This design was run with modified .lib files in place of the original ASAP7 PDK's. Gate delays, capacitances and power were changed (see the excerpt below), so these are not the results of the original ASAP7. The PDK's .lef, .gds and wire RC files are unchanged.

File: src/rtl/alu_arbiter.sv
// alu_arbiter: round-robin arbiter/sequencer sharing one alu_register among
// NUM_REQ requesters, one operation in flight, result returned over a
// valid/ready response channel tagged with the owning requester index.
// Build option: define ALU_ARB_FIXED_PRIO_EN to replace round-robin with
// fixed lowest-index-wins priority (no pointer register in that build).
module alu_arbiter #(
    parameter int unsigned WIDTH   = 8,
    parameter int unsigned NUM_REQ = 4,
    parameter int unsigned ALU_LAT = 1,
    parameter int unsigned IDW     = 2
) (
    input  logic                       clk_i,
    input  logic                       rst_i,
    input  logic [NUM_REQ-1:0]         req_valid_i,
    output logic [NUM_REQ-1:0]         req_ready_o,
    input  logic [NUM_REQ*WIDTH-1:0]   req_first_i,
    input  logic [NUM_REQ*WIDTH-1:0]   req_second_i,
    input  logic [NUM_REQ*3-1:0]       req_opcode_i,
    output logic [WIDTH-1:0]           alu_first_o,
    output logic [WIDTH-1:0]           alu_second_o,
    output logic [2:0]                 alu_opcode_o,
    input  logic [WIDTH-1:0]           alu_result_i,
    output logic                       resp_valid_o,
    input  logic                       resp_ready_i,
    output logic [WIDTH-1:0]           resp_data_o,
    output logic [IDW-1:0]             resp_id_o,
    output logic                       busy_o
);

    localparam int unsigned CNTW = (ALU_LAT > 1) ? $clog2(ALU_LAT + 1) : 1;

    typedef enum logic [1:0] {
        ST_IDLE    = 2'd0,
        ST_WAIT    = 2'd1,
        ST_CAPTURE = 2'd2,
        ST_RESP    = 2'd3
    } state_t;

    state_t             r_state;
    logic [CNTW-1:0]    r_cnt;
    logic [WIDTH-1:0]   r_alu_first;
    logic [WIDTH-1:0]   r_alu_second;
    logic [2:0]         r_alu_opcode;
    logic               r_resp_valid;
    logic [WIDTH-1:0]   r_resp_data;
    logic [IDW-1:0]     r_resp_id;
    logic               r_busy;

    logic               w_found;
    logic [IDW-1:0]     w_gidx;
    logic [NUM_REQ-1:0] w_grant;
    logic               w_xfer;

`ifdef ALU_ARB_FIXED_PRIO_EN
    // Fixed priority: lowest-index valid requester wins.
    always_comb begin
        w_found = 1'b0;
        w_gidx  = '0;
        for (int i = 0; i < int'(NUM_REQ); i++) begin
            if (!w_found && req_valid_i[i]) begin
                w_found = 1'b1;
                w_gidx  = IDW'(i);
            end
        end
    end
`else
    logic [IDW-1:0] r_ptr;
    logic [IDW:0]   w_idx;

    // Round-robin: search from r_ptr+1 upward, wrapping modulo NUM_REQ.
    always_comb begin
        w_found = 1'b0;
        w_gidx  = '0;
        w_idx   = '0;
        for (int i = 0; i < int'(NUM_REQ); i++) begin
            w_idx = {1'b0, r_ptr} + (IDW+1)'(i + 1);
            if (w_idx >= (IDW+1)'(NUM_REQ)) begin
                w_idx = w_idx - (IDW+1)'(NUM_REQ);
            end
            if (!w_found && req_valid_i[w_idx[IDW-1:0]]) begin
                w_found = 1'b1;
                w_gidx  = w_idx[IDW-1:0];
            end
        end
    end
`endif

    // One-hot grant, offered only in IDLE and never while reset is held.
    always_comb begin
        w_grant = '0;
        if (w_found) begin
            w_grant = NUM_REQ'(1) << w_gidx;
        end
        req_ready_o = '0;
        if (rst_i && (r_state == ST_IDLE)) begin
            req_ready_o = w_grant;
        end
        w_xfer = rst_i && (r_state == ST_IDLE) && w_found;
    end

    // Sequencer FSM: grant, wait ALU latency, capture result, hold response.
    always_ff @(posedge clk_i) begin
        if (!rst_i) begin
            r_state      <= ST_IDLE;
            r_cnt        <= '0;
            r_alu_first  <= '0;
            r_alu_second <= '0;
            r_alu_opcode <= '0;
            r_resp_valid <= 1'b0;
            r_resp_data  <= '0;
            r_resp_id    <= '0;
            r_busy       <= 1'b0;
`ifndef ALU_ARB_FIXED_PRIO_EN
            r_ptr        <= IDW'(NUM_REQ - 1);
`endif
        end else begin
            case (r_state)
                ST_IDLE: begin
                    if (w_xfer) begin
                        r_alu_first  <= req_first_i[w_gidx*WIDTH +: WIDTH];
                        r_alu_second <= req_second_i[w_gidx*WIDTH +: WIDTH];
                        r_alu_opcode <= req_opcode_i[w_gidx*3 +: 3];
                        r_resp_id    <= w_gidx;
                        r_cnt        <= CNTW'(ALU_LAT);
                        r_state      <= ST_WAIT;
                        r_busy       <= 1'b1;
`ifndef ALU_ARB_FIXED_PRIO_EN
                        r_ptr        <= w_gidx;
`endif
                    end
                end
                ST_WAIT: begin
                    if (r_cnt <= CNTW'(1)) begin
                        r_state <= ST_CAPTURE;
                    end else begin
                        r_cnt <= r_cnt - CNTW'(1);
                    end
                end
                ST_CAPTURE: begin
                    r_resp_data  <= alu_result_i;
                    r_resp_valid <= 1'b1;
                    r_state      <= ST_RESP;
                end
                ST_RESP: begin
                    if (resp_ready_i) begin
                        r_resp_valid <= 1'b0;
                        r_busy       <= 1'b0;
                        r_state      <= ST_IDLE;
                    end
                end
                default: begin
                    r_state <= ST_IDLE;
                    r_busy  <= 1'b0;
                end
            endcase
        end
    end

    assign alu_first_o  = r_alu_first;
    assign alu_second_o = r_alu_second;
    assign alu_opcode_o = r_alu_opcode;
    assign resp_valid_o = r_resp_valid;
    assign resp_data_o  = r_resp_data;
    assign resp_id_o    = r_resp_id;
    assign busy_o       = r_busy;

endmodule

File: config.mk
export PLATFORM = asap7
export DESIGN_NAME = alu_arbiter
export DESIGN_NICKNAME = d
export VERILOG_FILES = /design/src/rtl/alu_arbiter.sv
export SDC_FILE = /design/constraint.sdc
export NUM_CORES = 1
export LEC_CHECK = 0
export BUFFER_PORTS_ARGS = -buffer_cell BUFx2_ASAP7_75t_R
export CAP_MARGIN = 25
export CORE_UTILIZATION = 30
export CORNER = TC
export CTS_BUF_LIST = BUFx16f_ASAP7_75t_R
export CTS_CLUSTER_SIZE = 20
export DETAILED_ROUTE_END_ITERATION = 10
export GPL_TIMING_DRIVEN = 0
export SYNTH_ARGS = -nofsm -noshare
export SYNTH_HDL_FRONTEND = slang
export SYNTH_SLANG_ARGS = --single-unit
export TC_NLDM_LIB_FILES = /design/modified/asap7sc7p5t_AO_RVT_TT_nldm_211120.lib /design/modified/asap7sc7p5t_INVBUF_RVT_TT_nldm_220122.lib /design/modified/asap7sc7p5t_OA_RVT_TT_nldm_211120.lib /design/modified/asap7sc7p5t_SIMPLE_RVT_TT_nldm_211120.lib /design/modified/asap7sc7p5t_SEQ_RVT_TT_nldm_220123.lib
export TNS_END_PERCENT = 100
File: constraint.sdc
# times in ps, capacitances in fF
create_clock -name clk_i -period 420 [get_ports clk_i]
set_input_delay 63 -clock clk_i [delete_from_list [all_inputs] [get_ports clk_i]]
set_output_delay 63 -clock clk_i [all_outputs]
set_load 0.5 [all_outputs]
File: asap7_excerpts/config.mk
# From asap7/config.mk (excerpt)
# The design's config.mk overrides what is set with ?=.
export DONT_USE_CELLS          = *x1p*_ASAP7* *xp*_ASAP7*
export DONT_USE_CELLS          += SDF* ICG*
export IO_PLACER_H             ?= M4
export IO_PLACER_V             ?= M5
export PLACE_DENSITY ?= 0.60
export MIN_ROUTING_LAYER       ?= M2
export MIN_CLK_ROUTING_LAYER   ?= M4
export MAX_ROUTING_LAYER       ?= M7
File: asap7_excerpts/tech.lef
# From asap7/lef/asap7_tech_1x_201209.lef (excerpt)
LAYER M1
  TYPE ROUTING ;
  DIRECTION VERTICAL ;
  PITCH 0.036 ;
  WIDTH 0.018 ;
END M1
LAYER M2
  TYPE ROUTING ;
  DIRECTION HORIZONTAL ;
  WIDTH 0.018 ;
  PITCH 0.045 0.036 ;
END M2
LAYER M3
  TYPE ROUTING ;
  DIRECTION VERTICAL ;
  PITCH 0.036 ;
  WIDTH 0.018 ;
END M3
LAYER M4
  TYPE ROUTING ;
  DIRECTION HORIZONTAL ;
  PITCH 0.048 ;
  WIDTH 0.024 ;
END M4
LAYER M5
  TYPE ROUTING ;
  DIRECTION VERTICAL ;
  PITCH 0.048 ;
  WIDTH 0.024 ;
END M5
LAYER M6
  TYPE ROUTING ;
  DIRECTION HORIZONTAL ;
  PITCH 0.064 ;
  WIDTH 0.032 ;
END M6
LAYER M7
  TYPE ROUTING ;
  DIRECTION VERTICAL ;
  PITCH 0.064 ;
  WIDTH 0.032 ;
  TYPE ROUTING ;
  DIRECTION VERTICAL ;
END M7
# From asap7/lef/asap7sc7p5t_28_R_1x_220121a.lef (excerpt)
SITE asap7sc7p5t
  CLASS CORE ;
  SIZE 0.054 BY 0.270 ;
END asap7sc7p5t
File: asap7_excerpts/setRC.tcl
# From asap7/setRC.tcl (excerpt)
# kohm/um and fF/um, for estimates until the routed wires are extracted.
set_layer_rc -layer M2 -resistance 4.62311E-02 -capacitance 1.84542E-01
set_layer_rc -layer M3 -resistance 3.63251E-02 -capacitance 1.53955E-01
set_layer_rc -layer M4 -resistance 2.03083E-02 -capacitance 1.89434E-01
set_layer_rc -layer M5 -resistance 1.93005E-02 -capacitance 1.71593E-01
set_layer_rc -layer M6 -resistance 1.18619E-02 -capacitance 1.76146E-01
set_layer_rc -layer M7 -resistance 1.25311E-02 -capacitance 1.47030E-01
set_wire_rc -signal -resistance 3.23151E-02 -capacitance 1.73323E-01
set_wire_rc -clock -resistance 5.13971E-02 -capacitance 1.44549E-01
File: asap7_excerpts/modified/cells.lib
/* modified .lib: these are not the original PDK's values */
/* Excerpt of the modified library that the flow read. Cells: for some kinds of gate, the type with
   the most total area after synthesis of run 1. Some cells of the worst setup path after synthesis
   of run 1 are included. Delay tables are given for some arcs of that path, cut to the rows and
   columns near its slews and loads. Of an arc's conditions, only those that set its delay on the
   path are kept. The other tables are samples, cut to their first index points. All files have the
   units and conditions of the first. Everything else is left out. */
/* /design/modified/asap7sc7p5t_AO_RVT_TT_nldm_211120.lib (modified) */
library (asap7sc7p5t_AO_RVT_TT_nldm_211120) {
  delay_model : table_lookup;
  capacitive_load_unit (1,ff);
  leakage_power_unit : "1pW";
  time_unit : "1ps";
  voltage_unit : "1V";
  nom_voltage : 0.7;
  lu_table_template (delay_template_7x7_x1) {
    variable_1 : input_net_transition;
    variable_2 : total_output_net_capacitance;
  }
  power_lut_template (power_template_7x7_x1) {
    variable_1 : input_transition_time;
    variable_2 : total_output_net_capacitance;
  }
  cell (AO21x1_ASAP7_75t_R) {
    area : 0.08748;
    leakage_power () {
      value : 80.0798;
    }
    pin (Y) {
      direction : output;
      function : "(A1 * A2) + (B)";
      internal_power () {
        related_pin : "B";
        when : "(!A1 * !A2)";
        rise_power (power_template_7x7_x1) {
          index_1 ("5, 10");
          index_2 ("0.72, 1.44, 2.88");
          values ( \
            "0.127351, 0.132459, 0.136641", \
            "0.122109, 0.126929, 0.131264" \
          );
        }
      }
    }
    pin (A1) {
      direction : input;
      capacitance : 0.717272;
    }
    pin (A2) {
      direction : input;
      capacitance : 0.735326;
    }
    pin (B) {
      direction : input;
      capacitance : 0.736251;
    }
  }
  cell (AO21x2_ASAP7_75t_R) {
    area : 0.10206;
    pin (Y) {
      direction : output;
      function : "(A1 * A2) + (B)";
      timing () {
        related_pin : "B";
        timing_sense : positive_unate;
        timing_type : combinational;
        when : "(!A1 * A2)";
        cell_fall (delay_template_7x7_x1) {
          index_1 ("5, 10");
          index_2 ("1.44, 2.88");
          values ( \
            "21.3105, 24.2372", \
            "22.3688, 25.2944" \
          );
        }
      }
    }
    pin (A1) {
      direction : input;
      capacitance : 0.717677;
    }
    pin (A2) {
      direction : input;
      capacitance : 0.737622;
    }
    pin (B) {
      direction : input;
      capacitance : 0.738455;
    }
  }
  cell (AO221x2_ASAP7_75t_R) {
    area : 0.16038;
    pin (Y) {
      direction : output;
      function : "(A1 * A2) + (B1 * B2) + (C)";
      timing () {
        related_pin : "B1";
        timing_sense : positive_unate;
        timing_type : combinational;
        when : "(A1 * !A2 * B2 * !C)";
        cell_fall (delay_template_7x7_x1) {
          index_1 ("5, 10, 20");
          index_2 ("2.88, 5.76");
          values ( \
            "31.6393, 37.1755", \
            "32.6763, 38.2162", \
            "34.9234, 40.4809" \
          );
        }
      }
    }
    pin (A1) {
      direction : input;
      capacitance : 0.608042;
    }
    pin (A2) {
      direction : input;
      capacitance : 0.563903;
    }
    pin (B1) {
      direction : input;
      capacitance : 0.667651;
    }
    pin (B2) {
      direction : input;
      capacitance : 0.625284;
    }
    pin (C) {
      direction : input;
      capacitance : 0.620855;
    }
  }
}
/* /design/modified/asap7sc7p5t_INVBUF_RVT_TT_nldm_220122.lib (modified) */
library (asap7sc7p5t_INVBUF_RVT_TT_nldm_211120) {
  lu_table_template (delay_template_7x7_x1) {
    variable_1 : input_net_transition;
    variable_2 : total_output_net_capacitance;
  }
  cell (BUFx2_ASAP7_75t_R) {
    area : 0.0729;
    leakage_power () {
      value : 98.2267;
    }
    pin (Y) {
      direction : output;
      function : "A";
      timing () {
        related_pin : "A";
        timing_sense : positive_unate;
        timing_type : combinational;
        cell_fall (delay_template_7x7_x1) {
          index_1 ("20, 40");
          index_2 ("2.88, 5.76, 11.52");
          values ( \
            "33.5239, 40.0194, 52.2452", \
            "41.777, 48.3821, 60.5293" \
          );
        }
      }
    }
    pin (A) {
      direction : input;
      capacitance : 0.598392;
    }
  }
  cell (BUFx6f_ASAP7_75t_R) {
    area : 0.1458;
    pin (Y) {
      direction : output;
      function : "A";
      timing () {
        related_pin : "A";
        timing_sense : positive_unate;
        timing_type : combinational;
        cell_fall (delay_template_7x7_x1) {
          index_1 ("10, 20, 40");
          index_2 ("2.88, 5.76, 11.52");
          values ( \
            "22.1073, 24.9202, 29.6295", \
            "26.5755, 29.3486, 34.0584", \
            "34.0921, 37.0029, 41.8762" \
          );
        }
      }
    }
    pin (A) {
      direction : input;
      capacitance : 1.34721;
    }
  }
  cell (INVx1_ASAP7_75t_R) {
    area : 0.04374;
    leakage_power () {
      value : 69.0644;
    }
    pin (Y) {
      direction : output;
      function : "!A";
      timing () {
        related_pin : "A";
        timing_sense : negative_unate;
        timing_type : combinational;
        cell_rise (delay_template_7x7_x1) {
          index_1 ("5, 10, 20");
          index_2 ("0.72, 1.44, 2.88");
          values ( \
            "5.04222, 7.18411, 11.3701", \
            "6.35053, 8.47961, 12.6384", \
            "8.46304, 11.1461, 15.4502" \
          );
        }
      }
    }
    pin (A) {
      direction : input;
      capacitance : 0.725316;
    }
  }
}
/* /design/modified/asap7sc7p5t_OA_RVT_TT_nldm_211120.lib (modified) */
library (asap7sc7p5t_OA_RVT_TT_nldm_211120) {
  lu_table_template (delay_template_7x7_x1) {
    variable_1 : input_net_transition;
    variable_2 : total_output_net_capacitance;
  }
  cell (OA21x2_ASAP7_75t_R) {
    area : 0.10206;
    leakage_power () {
      value : 161.818;
    }
    pin (Y) {
      direction : output;
      function : "(A1 * B) + (A2 * B)";
      timing () {
        related_pin : "A1";
        timing_sense : positive_unate;
        timing_type : combinational;
        cell_rise (delay_template_7x7_x1) {
          index_1 ("5, 10, 20");
          index_2 ("1.44, 2.88, 5.76");
          values ( \
            "15.5658, 18.2874, 23.0111", \
            "16.6882, 19.4079, 24.1258", \
            "19.1311, 21.8095, 26.5357" \
          );
        }
      }
    }
    pin (A1) {
      direction : input;
      capacitance : 0.726636;
    }
    pin (A2) {
      direction : input;
      capacitance : 0.766207;
    }
    pin (B) {
      direction : input;
      capacitance : 0.750177;
    }
  }
}
/* /design/modified/asap7sc7p5t_SIMPLE_RVT_TT_nldm_211120.lib (modified) */
library (asap7sc7p5t_SIMPLE_RVT_TT_nldm_211120) {
  lu_table_template (delay_template_7x7_x1) {
    variable_1 : input_net_transition;
    variable_2 : total_output_net_capacitance;
  }
  power_lut_template (power_template_7x7_x1) {
    variable_1 : input_transition_time;
    variable_2 : total_output_net_capacitance;
  }
  cell (AND2x2_ASAP7_75t_R) {
    area : 0.08748;
    leakage_power () {
      value : 136.305;
    }
    pin (Y) {
      direction : output;
      function : "(A * B)";
      timing () {
        related_pin : "A";
        timing_sense : positive_unate;
        timing_type : combinational;
        cell_fall (delay_template_7x7_x1) {
          index_1 ("10, 20, 40");
          index_2 ("1.44, 2.88, 5.76");
          values ( \
            "23.6803, 27.1995, 32.9128", \
            "27.7074, 31.0993, 36.8513", \
            "34.9456, 38.4353, 44.2438" \
          );
        }
      }
      internal_power () {
        related_pin : "B";
        rise_power (power_template_7x7_x1) {
          index_1 ("5, 10");
          index_2 ("1.44, 2.88");
          values ( \
            "0.161089, 0.168382", \
            "0.157978, 0.165191" \
          );
        }
      }
    }
    pin (A) {
      direction : input;
      capacitance : 0.521992;
    }
    pin (B) {
      direction : input;
      capacitance : 0.568428;
    }
  }
  cell (NAND2x1_ASAP7_75t_R) {
    area : 0.08748;
    leakage_power () {
      value : 92.1479;
    }
    pin (Y) {
      direction : output;
      function : "(!A) + (!B)";
      timing () {
        related_pin : "A";
        timing_sense : negative_unate;
        timing_type : combinational;
        cell_rise (delay_template_7x7_x1) {
          index_1 ("5, 10");
          index_2 ("0.72, 1.44, 2.88");
          values ( \
            "8.40545, 10.8065, 15.4895", \
            "9.79493, 12.2747, 16.9421" \
          );
        }
      }
    }
    pin (A) {
      direction : input;
      capacitance : 1.14861;
    }
    pin (B) {
      direction : input;
      capacitance : 1.14878;
    }
  }
  cell (NOR2x1_ASAP7_75t_R) {
    area : 0.08748;
    leakage_power () {
      value : 57.444;
    }
    pin (Y) {
      direction : output;
      function : "(!A * !B)";
      timing () {
        related_pin : "A";
        timing_sense : negative_unate;
        timing_type : combinational;
        cell_rise (delay_template_7x7_x1) {
          index_1 ("5, 10, 20");
          index_2 ("0.72, 1.44");
          values ( \
            "7.02708, 9.15136", \
            "8.16553, 10.3066", \
            "9.97305, 12.3555" \
          );
        }
      }
    }
    pin (A) {
      direction : input;
      capacitance : 1.12152;
    }
    pin (B) {
      direction : input;
      capacitance : 1.13924;
    }
  }
  cell (OR2x2_ASAP7_75t_R) {
    area : 0.08748;
    leakage_power () {
      value : 147.182;
    }
    pin (Y) {
      direction : output;
      function : "(A) + (B)";
      timing () {
        related_pin : "A";
        timing_sense : positive_unate;
        timing_type : combinational;
        cell_rise (delay_template_7x7_x1) {
          index_1 ("5, 10, 20");
          index_2 ("1.44, 2.88");
          values ( \
            "14.0176, 16.5736", \
            "15.3542, 17.9222", \
            "17.9053, 20.4403" \
          );
        }
      }
    }
    pin (A) {
      direction : input;
      capacitance : 0.592859;
    }
    pin (B) {
      direction : input;
      capacitance : 0.609294;
    }
  }
}
/* /design/modified/asap7sc7p5t_SEQ_RVT_TT_nldm_220123.lib (modified) */
library (asap7sc7p5t_SEQ_RVT_TT_nldm_220123) {
  lu_table_template (delay_template_7x7) {
    variable_1 : input_net_transition;
    variable_2 : total_output_net_capacitance;
  }
  power_lut_template (passive_power_template_7x1) {
    variable_1 : input_transition_time;
  }
  cell (DFFHQNx1_ASAP7_75t_R) {
    area : 0.2916;
    leakage_power () {
      value : 307.848;
    }
    pin (QN) {
      direction : output;
      function : "IQN";
      timing () {
        related_pin : "CLK";
        timing_sense : non_unate;
        timing_type : rising_edge;
        cell_fall (delay_template_7x7) {
          index_1 ("5, 10");
          index_2 ("0.72, 1.44");
          values ( \
            "33.1394, 36.9592", \
            "34.4088, 38.2275" \
          );
        }
      }
    }
    pin (CLK) {
      direction : input;
      capacitance : 0.484231;
      internal_power () {
        when : "(!D * !QN)";
        fall_power (passive_power_template_7x1) {
          index_1 ("5, 10");
          values ( \
            "0.77468, 0.770047" \
          );
        }
      }
    }
    pin (D) {
      direction : input;
      capacitance : 0.569998;
    }
    ff (IQN,IQNN) {
      clocked_on : "CLK";
      next_state : "!D";
    }
  }
}
# results with the modified .lib
**Yosys cells after proc, flatten, opt, wreduce, memory -nomap -nowiden**

Cells that the tools add are included.

- Equality and inequality tests: 5
- Shift operators: 4
- Multiplexer cells: 29
- Magnitude comparators: 8
- Multipliers: 1
- Add/subtract/negate cells: 8
- Reductions and logical operators: 15

Operators with widths:

| kind | count |
|---|---|
| $shiftx A32 B6 Y8 | 2 |
| $mux W2 | 10 |
| $ge A3 B3 Y1 const B | 4 |
| $lt A2 B3 Y1 const B | 4 |
| $shiftx A12 B5 Y3 | 1 |
| $mux W1 | 10 |
| $bmux W1 S2 | 4 |
| $mux W4 | 2 |
| $pmux W2 S4 | 1 |
| $sub A2 B1 Y2 const B | 4 |
| $add A2 B2 Y3 const B | 2 |
| $reduce_and A2 Y1 | 3 |
| $logic_and A1 B1 Y1 | 5 |
| $eq A2 B2 Y1 const B | 2 |
| $mul A2 B2 Y4 const B | 1 |
| $ne A2 B2 Y1 const B | 2 |
| $pmux W1 S2 | 2 |
| $reduce_bool A2 Y1 | 2 |
| $shl A1 B2 Y4 const A | 1 |
| $add A2 B1 Y3 const B | 1 |
| $add A2 B3 Y3 const B | 1 |
| $logic_not A1 Y1 | 3 |
| $reduce_and A3 Y1 | 1 |
| $eq A2 B1 Y1 const B | 1 |
| $logic_not A2 Y1 | 1 |

- Output and inout bits: 35
- Flip-flop bits (word level): 35
- Bits of input ports: 91
- Word-level logic and storage cells: 79

**Logic depth before layout (Yosys ltp)**

Gate-level depths: netlist of run 1.

- Word-level depth: 18
- Mapped depth: 8
- Depth with buffers taken out: 6

**Worst setup path before layout of run 1**

Ideal clock, no wire load.

- Path type: register -> output
- From: reg r_ptr[1]
- To: out req_ready_o[3]
- Data arrival time: 220.3 ps
- Path buffers: 2
- Data required time: 357.0 ps
- Setup slack: 136.7 ps
- Cell stages (with the launch flop): 7
- Cells stage by stage: DFFHQNx1 > BUFx6f > AND2x2 > AO21x2 > AO221x2 > BUFx2 > AND2x2

- Cells in the longest elaborated chain, start to end: 18
- Elaborated cells on any way between the ends: 41

RTL lines:

| what | RTL line | RTL |
|---|---|---|
| start, declared | 67 | `logic [IDW-1:0] r_ptr;` |
| start signal, assigned | 114 | `r_ptr <= IDW'(NUM_REQ - 1);` |
| start signal, assigned | 128 | `r_ptr <= w_gidx;` |
| $add A2 B1 Y3 | 76 | `w_idx = {1'b0, r_ptr} + (IDW+1)'(i + 1);` |
| $ge A3 B3 Y1 or $sub A2 B1 Y2 (tied branches) | 77, 78 |  |
| $mux W2 | 77 | `if (w_idx >= (IDW+1)'(NUM_REQ)) begin` |
| $bmux W1 S2 | 80 | `if (!w_found && req_valid_i[w_idx[IDW-1:0]]) begin` |
| $mux W1 (not written as such) | 80 |  |
| $mux W1 | 80 |  |
| $logic_not A1 Y1 | 80 |  |
| $logic_and A1 B1 Y1 | 80 |  |
| (+2 left out) | - |  |
| $logic_and A1 B1 Y1 | 80 |  |
| $mux W1 | 80 |  |
| $logic_not A1 Y1 | 80 |  |
| $logic_and A1 B1 Y1 | 80 |  |
| $mux W2 | 80 |  |
| $shl A1 B2 Y4 | 92 | `w_grant = NUM_REQ'(1) << w_gidx;` |
| $mux W4 * | 91 | `if (w_found) begin` |
| $mux W4 * | 95 | `if (rst_i && (r_state == ST_IDLE)) begin` |
| end, declared | 15 | `output logic [NUM_REQ-1:0] req_ready_o,` |

Mark *: on every way between the ends. The rest lies on a longest branch, timed or not. The select of a mux whose other input is x is not followed.

**Worst setup path after layout of run 1**

Ends and elaborated chain as after synthesis.

**Cells and area after synthesis of run 1, for the excerpt's cell types**

Instances and area:

| library cell | count | area of all instances (µm²) |
|---|---|---|
| DFFHQNx1 | 35 | 10.206 |
| AND2x2 | 64 | 5.599 |
| AO21x1 | 32 | 2.799 |
| OA21x2 | 23 | 2.347 |
| INVx1 | 39 | 1.706 |
| BUFx2 | 9 | 0.656 |
| BUFx6f | 3 | 0.437 |
| NAND2x1 | 4 | 0.350 |
| NOR2x1 | 4 | 0.350 |
| OR2x2 | 2 | 0.175 |
| AO221x2 | 1 | 0.160 |
| AO21x2 | 1 | 0.102 |
| types not in the excerpt (12) | 44 | 5.497 |
| total | 261 | 30.385 |

**Worst setup path after synthesis of run 1, arc by arc**

Ideal clock, no wire load.

- Path type: register -> output
- Launch clock arrival: 0.0 ps

Arc by arc:

| library cell | arc | edges | slew at the input (ps) | fanout | output load (fF) | cell delay (ps) | output arrival (ps) |
|---|---|---|---|---|---|---|---|
| DFFHQNx1 | CLK -> QN | rise -> fall | 0.0 | 1 | 1.35 | 35.2 | 35.2 |
| BUFx6f | A -> Y | fall -> fall | 17.6 | 7 | 6.21 | 28.7 | 63.9 |
| AND2x2 | A -> Y | fall -> fall | 14.8 | 1 | 0.74 | 23.9 | 87.8 |
| AO21x2 | B -> Y | fall -> fall | 8.5 | 2 | 1.81 | 22.8 | 110.6 |
| AO221x2 | B1 -> Y | fall -> fall | 10.6 | 5 | 4.46 | 35.9 | 146.4 |
| BUFx2 | A -> Y | fall -> fall | 20.9 | 10 | 7.01 | 43.1 | 189.5 |
| AND2x2 | A -> Y | fall -> fall | 34.8 | 1 | 0.50 | 30.8 | 220.3 |

- Data arrival time: 220.3 ps
- Data required time: 357.0 ps
- Setup slack: 136.7 ps

# results with the modified .lib
==> qor.yml, run 1 <==
status: "completed"
rsz0062_at_grt: "no"
finClkSkew_ps: 2.604
syn_inst: 261
path_delay_family: "buffers and inverters"
required_ps: 357
postRouteWirelength_um: 822
clk_path_buf_depth: 2
ys_seq_elements: 35
wl_per_cell_um: 1.764
htreeDepth: 2
postCtsSetupBuffers: 0
die_h_um: 12.06
cts_resized: 0
nets: 484
post-route-period-util_pct: 90.15
gp_congestion: 0.5371
clk_latency_ps: 52
finalHoldViolCount: 0
slew_viol_final: 0
cts_tree: "done"
tightest_slew_ps: 69.27
synth_area_um2: 30.39
ys_seq_area_share_pct: 33.59
fmax_mhz: 2641
crit_chain: "BUFx6f > AND2x2 > AO21x2 > AO221x2 > BUFx2 > AND2x2 > BUFx2"
path_clk_slew_ps: 13
hp-class: "primary input to register"
ir_worst_vdd_mv: 3.026
fin_tns_setup_ps: 0
vias: 2716
ant_nets: 0
grt.total_usage_pct: 6.913
cp-end-kind: "output pin"
power.share.clock_pct: 32.8
synth_nets: 352
dieArea_um2: 145.5
worstPathArrival_ps: 316
cts_hold_buf: 0
worstPathMaxFanout: 10
start_kind: "register"
die_w_um: 12.06
firstDrtPassIters: 4
p_int_mw: 0.3626
power_density_nw_per_um2: 10930
yosys_warnings: 1
layout-drive-gt1-share_pct: 63.20
p_switching_mw: 0.1116
routed_via_density: 5.828
clock-sinks: 35
drt_iter0_drc: 63
maxSlewHeadroom_pct: 78.35
finalPower_mw: 0.4743
initial_core_util_pct: 31.29
swShare_pct: 23.54
max_stage_delay_ps: 48
synth_cell_types: 24
cts_buffers: 5
num_rows: 36
setup_viol: 0
syn_area_per_cell_um2: 0.1164
portBuffers: 125
cp_num_buf_inv: 3
slowest_stage: "BUFx2"
syn2layout_area_growth_pct: 42.75
min_period_ps: 378.6
grt_pass1_vias: 2816
drc: 0
drv_cap: 0
grt_pass1_wl_mm: 1.292
p_leak_nw: 36.38
worst-setup-path-type: "register to output pin"
grt_max_degree: 12
mostFrequentLayoutCells: "134 x BUFx2, 64 x AND2x2, 40 x INVx1, 35 x DFFHQNx1, 32 x AO21x1"
core_area_um2: 97.10
cts_root_buffer: "BUFx16f"
diodes: 0
io_pins: 126
mostFrequentLayoutCell: "BUFx2"
dp_hpwl_um: 660.9
gr-total-overflow: 0
p_seq_share_pct: 36.0
combPwrFrac_pct: 31.1
final_util_pct: 44.67
## registers in the layout, summed over array words and instances (netlist names)
name and cells:
alu_second_o 8, resp_id_o 2, alu_opcode_o 3, alu_first_o 8, r_ptr 2, resp_data_o 8, r_state 2, busy_o 1
resp_valid_o 1
## final cells by class
class | instances | area (um2)
plain buffers | 17 | 1.531
clock buffers | 5 | 1.604
clock inverters | 3 | 0.1750
fillers | 569 | 53.73
inverters | 39 | 1.706
multi-input cells | 170 | 16.94
flip-flops and latches | 35 | 10.21
well taps | 72 | 2.100
repair buffers | 125 | 9.113
## worst register-to-register path: stages, from the launching register on
cell,delay (ps)
DFFHQNx1,38
BUFx6f,29
AND2x2,27
AO21x2,23
AOI221x1,29
BUFx3,47
AND2x2,30
AO21x1,14
AO221x1,21
## synth_stat cells (all sizes together)
library cell / count / area (um2)
AOI21: 2 / 0.2333
NOR2: 4 / 0.3499
OA21: 23 / 2.347
AO221: 19 / 2.785
OR2: 2 / 0.1750
AND3: 4 / 0.3645
AOI221: 1 / 0.2041
AND2: 64 / 5.599
DFFHQN: 35 / 10.21
BUF: 17 / 1.531
OR3: 1 / 0.08748
OR4: 1 / 0.1021
OA211: 8 / 0.9331
AO22: 1 / 0.1312
NAND2: 4 / 0.3499
AO21: 33 / 2.901
INV: 39 / 1.706
AOI22: 1 / 0.1458
AO32: 2 / 0.2333
## stage by stage
step	area (um2)	hold WS, ps	worst slack (ps)	cells
2_1_floorplan	30.38	48.06	136.7	261
3_3_place_gp	41.60	49.96	64.47	458
3_5_place_dp	41.60	50.00	62.95	458
4_1_cts	43.38	42.41	41.03	466
5_1_grt	43.38	42.39	32.22	466
6_report	43.38	42.89	41.37	466
## power by group through the flow
stage	clock network, mW	registers (mW)	logic, mW
global route	0.159	0.172	0.156
floorplan	0	0.174	0.102
finish	0.156	0.171	0.148
global placement	0	0.175	0.149
CTS	0.157	0.171	0.150
detailed placement	0	0.175	0.149
## cell families after synthesis
logic type             after synthesis  synth area share [%]
buffers and inverters               56                 10.65
and+or+nand+nor                     80                 23.13
AOI/OAI and AO/OA                   90                 32.63
DFF                                 35                 33.59
## metal layers
metal  GRT usage [%]  wire length (um)
M5             3.395                63
M7                 0                 0
M3             11.92               321
M2             14.48               325
M4             4.507               111
M6                 0                 0
## final timing paths
path                            cells after the start  slack [ps]              to             from
worst max register to register                      8         153  alu_first_o[4]         r_ptr[1]
worst min-delay path                                2          43  resp_data_o[2]  alu_result_i[2]
worst max-delay path                                7          41  req_ready_o[3]         r_ptr[1]
worst min register to register                      1          51        r_ptr[0]         r_ptr[0]
Note: power is estimated with default switching activity, not from simulation.
==> run 2, diff against run 1 <==
--- a/config.mk
+++ b/config.mk
@@ -13,6 +13,7 @@
 export CTS_CLUSTER_SIZE = 20
 export DETAILED_ROUTE_END_ITERATION = 10
 export GPL_TIMING_DRIVEN = 0
+export HOLD_SLACK_MARGIN = 15.0
 export SYNTH_ARGS = -nofsm -noshare
 export SYNTH_HDL_FRONTEND = slang
 export SYNTH_SLANG_ARGS = --single-unit
==> constraint.sdc (replaced) <==
# times in ps, capacitances in fF
create_clock -name clk_i -period 315 [get_ports clk_i]
set_input_delay 47.25 -clock clk_i [delete_from_list [all_inputs] [get_ports clk_i]]
set_output_delay 47.25 -clock clk_i [all_outputs]
set_load 0.5 [all_outputs]
# results with the modified .lib
==> run 2 against run 1 <==
Total power is 35% higher. Via count is 0.55% higher. Worst hold slack worse by 16 ps.
==> qor.yml, run 2 (synthesis gave the netlist of run 1 again) <==
setup_viol: 0  # unchanged
combPwrFrac_pct: 31.5  # +0.4 points
min_period_ps: 306.9
grt_pass1_vias: 2828  # +0.43%
wl_per_cell_um: 1.772  # +0.45%
die_w_um: 12.06  # unchanged
gp_congestion: 0.5371  # unchanged
finalPower_mw: 0.6385  # +35%
finalHoldViolCount: 0  # unchanged
slew_viol_final: 0  # unchanged
cts_hold_buf: 0  # unchanged
rrSetupSlack_ps: 29  # -124 ps
cts_root_buffer: "BUFx16f"
p_seq_share_pct: 35.9  # about the same
status: "completed"
nets: 487  # +0.62%
grt_pass1_wl_mm: 1.296  # +0.31%
post-place-ws_ps: -10.55  # -73.50 ps
final_util_pct: 45.12  # +0.45 points
finClkSkew_ps: 2.448  # -0.1556 ps
power.share.clock_pct: 32.5  # -0.3 points
vias: 2731  # +0.55%
layout-drive-gt1-share_pct: 63.98  # +0.78 points
r2r_start: "r_ptr[1]"
portBuffers: 125  # unchanged
cts_tree: "done"
drc: 0  # unchanged
rr_worst_depth: 7  # -1
maxSlewHeadroom_pct: 77.95  # -0.41 points
grt.total_usage_pct: 6.932  # +0.019 points
htreeDepth: 2  # unchanged
placed_cells: 458  # unchanged
finalNonFillerCells: 469  # +0.64%
core_area_um2: 97.10  # unchanged
dieArea_um2: 145.5  # unchanged
die_h_um: 12.06  # unchanged
routed_via_density: 5.823  # about the same
worstPathMaxFanout: 7  # -3
dp_hpwl_um: 660.9  # unchanged
worstPathArrival_ps: 260  # -56 ps
firstDrtPassIters: 2  # -2
syn2layout_area_growth_pct: 44.19
initial_core_util_pct: 31.29  # unchanged
r2r_end: "alu_first_o[4]"
mostFrequentLayoutCell: "BUFx2"
clk_path_buf_depth: 2  # unchanged
setup_ws_ps: 8.131  # -33.23 ps
io_pins: 126  # unchanged
p_leak_nw: 36.86  # +1.3%
num_rows: 36  # unchanged
ir_worst_vdd_mv: 4.036  # +33%
drt_iter0_drc: 66  # +4.8%
postRouteWirelength_um: 831  # +1.1%
crit_path_start: "r_ptr[1]"
fin_tns_setup_ps: 0  # unchanged
tightest_slew_ps: 70.57  # +1.304 ps
clock-sinks: 35  # unchanged
endpoint: "req_ready_o[0]"
clk_latency_ps: 52  # about the same
power_density_nw_per_um2: 14570  # +33%
fillers: 564  # -0.88%
cts_buffers: 5  # unchanged
ant_nets: 0  # unchanged
hp-class: "primary input to register"
drv_cap: 0  # unchanged
gr-total-overflow: 0  # unchanged
worst-setup-path-type: "register to output pin"
p_int_mw: 0.4881  # +35%
start_kind: "register"
post-route-period-util_pct: 97.42
fmax_mhz: 3259
path_clk_slew_ps: 13  # about the same
cp-end-kind: "output pin"
required_ps: 268  # -89 ps
mostFrequentLayoutCells: "131 x BUFx2, 63 x AND2x2, 40 x INVx1, 34 x DFFHQNx1, 32 x AO21x1"
p_switching_mw: 0.1504  # +35%
diodes: 0  # unchanged
grt_max_degree: 14  # +2
swShare_pct: 23.56  # about the same
[run 2: cell types whose count changed in the layout (fill, tap and decap cells not counted)]
cell,change
AND2x2,-1
AND2x4,+1
BUFx2,-3
BUFx3,+6
DFFHQNx1,-1
DFFHQNx2,+1
NOR2x1,-1
NOR2x2,+1
[run 2: worst min-delay path by stage]
stage	startpoint	to	slack, ps	cells past startpoint
after floorplan	r_ptr[0]	r_ptr[0]	48	1
after global placement	r_ptr[0]	r_ptr[0]	50	1
after detailed placement	r_ptr[0]	r_ptr[0]	50	1
after CTS	alu_result_i[4]	resp_data_o[4]	27	2
after global routing	alu_result_i[4]	resp_data_o[4]	27	2
final	alu_result_i[2]	resp_data_o[2]	27	2
[run 2: cell type report]
cell class              instances  area, um2  share of cell area (%)
plain buffers                  14      1.298                   2.962
clock buffers                   5      1.604                   3.661
clock inverters                 3     0.1750                  0.3993
inverters                      39      1.706                   3.894
multi-input cells             170      17.06                   38.94
flip-flops and latches         35      10.22                   23.33
well taps                      72      2.100                   4.792
repair buffers                131      9.652                   22.03
[run 2: what timing repair did]
action | in CTS | in global routing
resized for setup | 3 | 2
pin swaps | 0 | 1
endpoints found under the setup margin | 4 | 1
setup buffers | 5 | 1
[run 2: power groups by stage]
stage	combinational [mW]	sequential, mW	clock, mW
2_1_floorplan	0.136	0.232	0
3_3_place_gp	0.198	0.233	0
3_5_place_dp	0.199	0.233	0
4_1_cts	0.202	0.230	0.209
5_1_grt	0.212	0.230	0.212
6_report	0.201	0.229	0.208
[run 2: per-layer routing]
layer	track usage (%)	wire length (um)	up-vias	share of wire, %
M1	-	-	1147	-
M2	14.38	330	1351	40
M3	12.09	334	171	40
M4	4.507	103	62	12
M5	3.395	63	0	7.6
M6	0	0	0	0
M7	0	0	-	0
[run 2: per-stage QoR]
step                hold slack, ps  instance area, um2
detailed placement           50.00               41.60
floorplan                    48.06               30.38
finish                       27.20               43.81
global route                 26.64               43.81
CTS                          26.66               43.65
global placement             49.96               41.60
[run 2: critical path: stages (launching register included)]
cell and delay (ps):
DFFHQNx2 57, AND2x4 28, AO21x2 23, AOI221x1 20, BUFx6f 29, AND3x1 27, BUFx3 22
==> run 3, diff against run 2 <==
--- a/config.mk
+++ b/config.mk
@@ -5,15 +5,20 @@
 export SDC_FILE = /design/constraint.sdc
 export NUM_CORES = 1
 export LEC_CHECK = 0
+export ABC_CLOCK_PERIOD_IN_PS = 315
 export BUFFER_PORTS_ARGS = -buffer_cell BUFx2_ASAP7_75t_R
 export CAP_MARGIN = 25
-export CORE_UTILIZATION = 30
+export CELL_PAD_IN_SITES_DETAIL_PLACEMENT = 2
+export CELL_PAD_IN_SITES_GLOBAL_PLACEMENT = 2
+export CORE_UTILIZATION = 24
 export CORNER = TC
 export CTS_BUF_LIST = BUFx16f_ASAP7_75t_R
+export CTS_CLUSTER_DIAMETER = 5
 export CTS_CLUSTER_SIZE = 20
 export DETAILED_ROUTE_END_ITERATION = 10
 export GPL_TIMING_DRIVEN = 0
 export HOLD_SLACK_MARGIN = 15.0
+export PLACE_DENSITY_LB_ADDON = 0.1
 export SYNTH_ARGS = -nofsm -noshare
 export SYNTH_HDL_FRONTEND = slang
 export SYNTH_SLANG_ARGS = --single-unit
# results with the modified .lib
==> run 3 against run 2 <==
Worst hold slack got worse by 0.44 ps. Total power up 0.88%. Via count up 4.3%. Maximum frequency is 1.4% lower. Critical path depth stayed put. Non-clock buffer count increased by 2. Utilization is 9.3 points lower. Sequential share of layout area decreased by 0.25 points.
==> qor.yml, run 3 (synthesis gave the netlist of run 1 again) <==
drc: 0  # unchanged
rsz0062_at_grt: "yes"
ant_nets: 0  # unchanged
finalPower_mw: 0.6442  # +0.88%
final_area_um2: 44.28  # +1.1%
r2r_end: "alu_first_o[7]"
drv_cap: 0  # unchanged
dieArea_um2: 175.6  # +21%
start_kind: "register"
mostFrequentLayoutCells: "132 x BUFx2, 63 x AND2x2, 40 x INVx1, 34 x DFFHQNx1, 32 x AO21x1"
wl_per_cell_um: 2.010  # +13%
cts_buffers: 5  # unchanged
hold_ws_ps: 26.76  # -0.4398 ps
num_rows: 41  # +14%
cts_root_buffer: "BUFx16f"
post_dp_cell_area_um2: 41.89  # +0.70%
power.share.clock_pct: 32.7  # +0.2 points
maxSlewHeadroom_pct: 78.37  # +0.42 points
portBuffers: 125  # unchanged
holdPathStages: 2  # unchanged
hp-class: "primary input to register"
vias: 2849  # +4.3%
min_period_ps: 311.1  # +4.275 ps
grt_pass1_vias: 3024  # +6.9%
status: "completed"
gp_congestion: 0.5272  # -1.8%
r2r_start: "r_ptr[1]"
grt_pass1_wl_mm: 1.476  # +14%
p_leak_nw: 37.10  # +0.64%
nets: 489  # +0.41%
finalHoldViolCount: 0  # unchanged
die_h_um: 13.25  # +9.8%
initial_core_util_pct: 24.56  # -6.7 points
clock-sinks: 35  # unchanged
p_int_mw: 0.4895  # +0.29%
setup_viol: 0  # unchanged
path_clk_slew_ps: 14  # about the same
routed_via_density: 5.923  # +1.7%
worstPathArrival_ps: 264  # +4 ps
rrSetupSlack_ps: 25  # -5 ps
cp-end-kind: "output pin"
core_area_um2: 123.7  # +27%
rr_worst_depth: 7  # unchanged
fin_tns_setup_ps: 0  # unchanged
post-route-period-util_pct: 98.78  # +1.4 points
syn2layout_area_growth_pct: 45.73
postRouteWirelength_um: 967  # +16%
htreeDepth: 2  # unchanged
fillers: 833  # +48%
slew_viol_final: 0  # unchanged
drt_iter0_drc: 40  # -39%
p_switching_mw: 0.1546  # +2.8%
grt.total_usage_pct: 6.692  # -0.24 points
firstDrtPassIters: 4  # +2
clk_latency_ps: 53  # about the same
dp_hpwl_um: 769.1  # +16%
tightest_slew_ps: 69.21  # -1.359 ps
clk_path_buf_depth: 2  # unchanged
ir_worst_vdd_mv: 5.906  # +46%
grt_max_degree: 14  # unchanged
swShare_pct: 24.01  # +0.45 points
finClkSkew_ps: 3.195  # +0.7470 ps
final_util_pct: 35.78  # -9.3 points
worstPathMaxFanout: 7  # unchanged
combPwrFrac_pct: 31.7  # +0.2 points
layout-drive-gt1-share_pct: 64.16  # +0.18 points
cts_hold_buf: 0  # unchanged
p_seq_share_pct: 35.6  # -0.3 points
required_ps: 268  # about the same
fmax_mhz: 3214  # -1.4%
power_density_nw_per_um2: 14550  # -0.18%
worst-setup-path-type: "register to output pin"
io_pins: 126  # unchanged
crit_path_start: "r_ptr[1]"
die_w_um: 13.25  # +9.8%
gr-total-overflow: 0  # unchanged
mostFrequentLayoutCell: "BUFx2"
diodes: 0  # unchanged
setup_ws_ps: 3.856  # -4.275 ps
post-place-ws_ps: -12.94  # -2.390 ps
placed_cells: 468  # +2.2%
finalNonFillerCells: 481  # +2.6%
endpoint: "req_ready_o[0]"
cts_tree: "done"
-- run 3: changes by cell type in the layout (fill, tap and decap cells not counted), sizes merged --
| cell | change |
|---|---|
| BUF | +2 |
-- run 3: repair_timing --
item | CTS | global route
setup buffers | 5 | 3
pin swaps | 1 | 1
endpoints found under the hold margin | 0 | 0
gates resized for setup | 3 | 1
endpoints found under the setup margin | 4 | 3
-- run 3: worst min path at each step --
stage / start / to
detailed placement: r_ptr[0] / r_ptr[0]
finish: alu_result_i[1] / resp_data_o[1]
CTS: alu_result_i[6] / resp_data_o[6]
floorplan: r_ptr[0] / r_ptr[0]
global placement: r_ptr[0] / r_ptr[0]
global route: alu_result_i[5] / resp_data_o[5]
-- run 3: cell type report --
| class | instances | area (um2) | area share, % |
|---|---|---|---|
| repair buffers | 133 | 9.812 | 22.16 |
| plain buffers | 14 | 1.298 | 2.931 |
| well taps | 82 | 2.391 | 5.400 |
| clock inverters | 3 | 0.1895 | 0.4281 |
| clock buffers | 5 | 1.604 | 3.622 |
| flip-flops and latches | 35 | 10.22 | 23.08 |
| multi-input cells | 170 | 17.06 | 38.52 |
| inverters | 39 | 1.706 | 3.852 |
-- run 3: metal layers --
layer | GRT usage, % | wire length [um]
M2 | 13.31 | 381
M3 | 12.28 | 406
M4 | 3.755 | 96
M5 | 3.869 | 83
M6 | 0 | 0
M7 | 0 | 0
-- run 3: critical path: stages, from the launching register on --
cell,delay (ps)
DFFHQNx2,57
AND2x4,28
AO21x2,23
AOI221x1,21
BUFx6f,31
AND3x1,26
BUFx2,23
-- run 3: power by group through the flow --
stage	sequential [mW]	clock (mW)	combinational, mW
global route	0.230	0.219	0.216
detailed placement	0.233	0	0.202
global placement	0.233	0	0.201
floorplan	0.232	0	0.136
CTS	0.229	0.213	0.205
finish	0.229	0.210	0.204
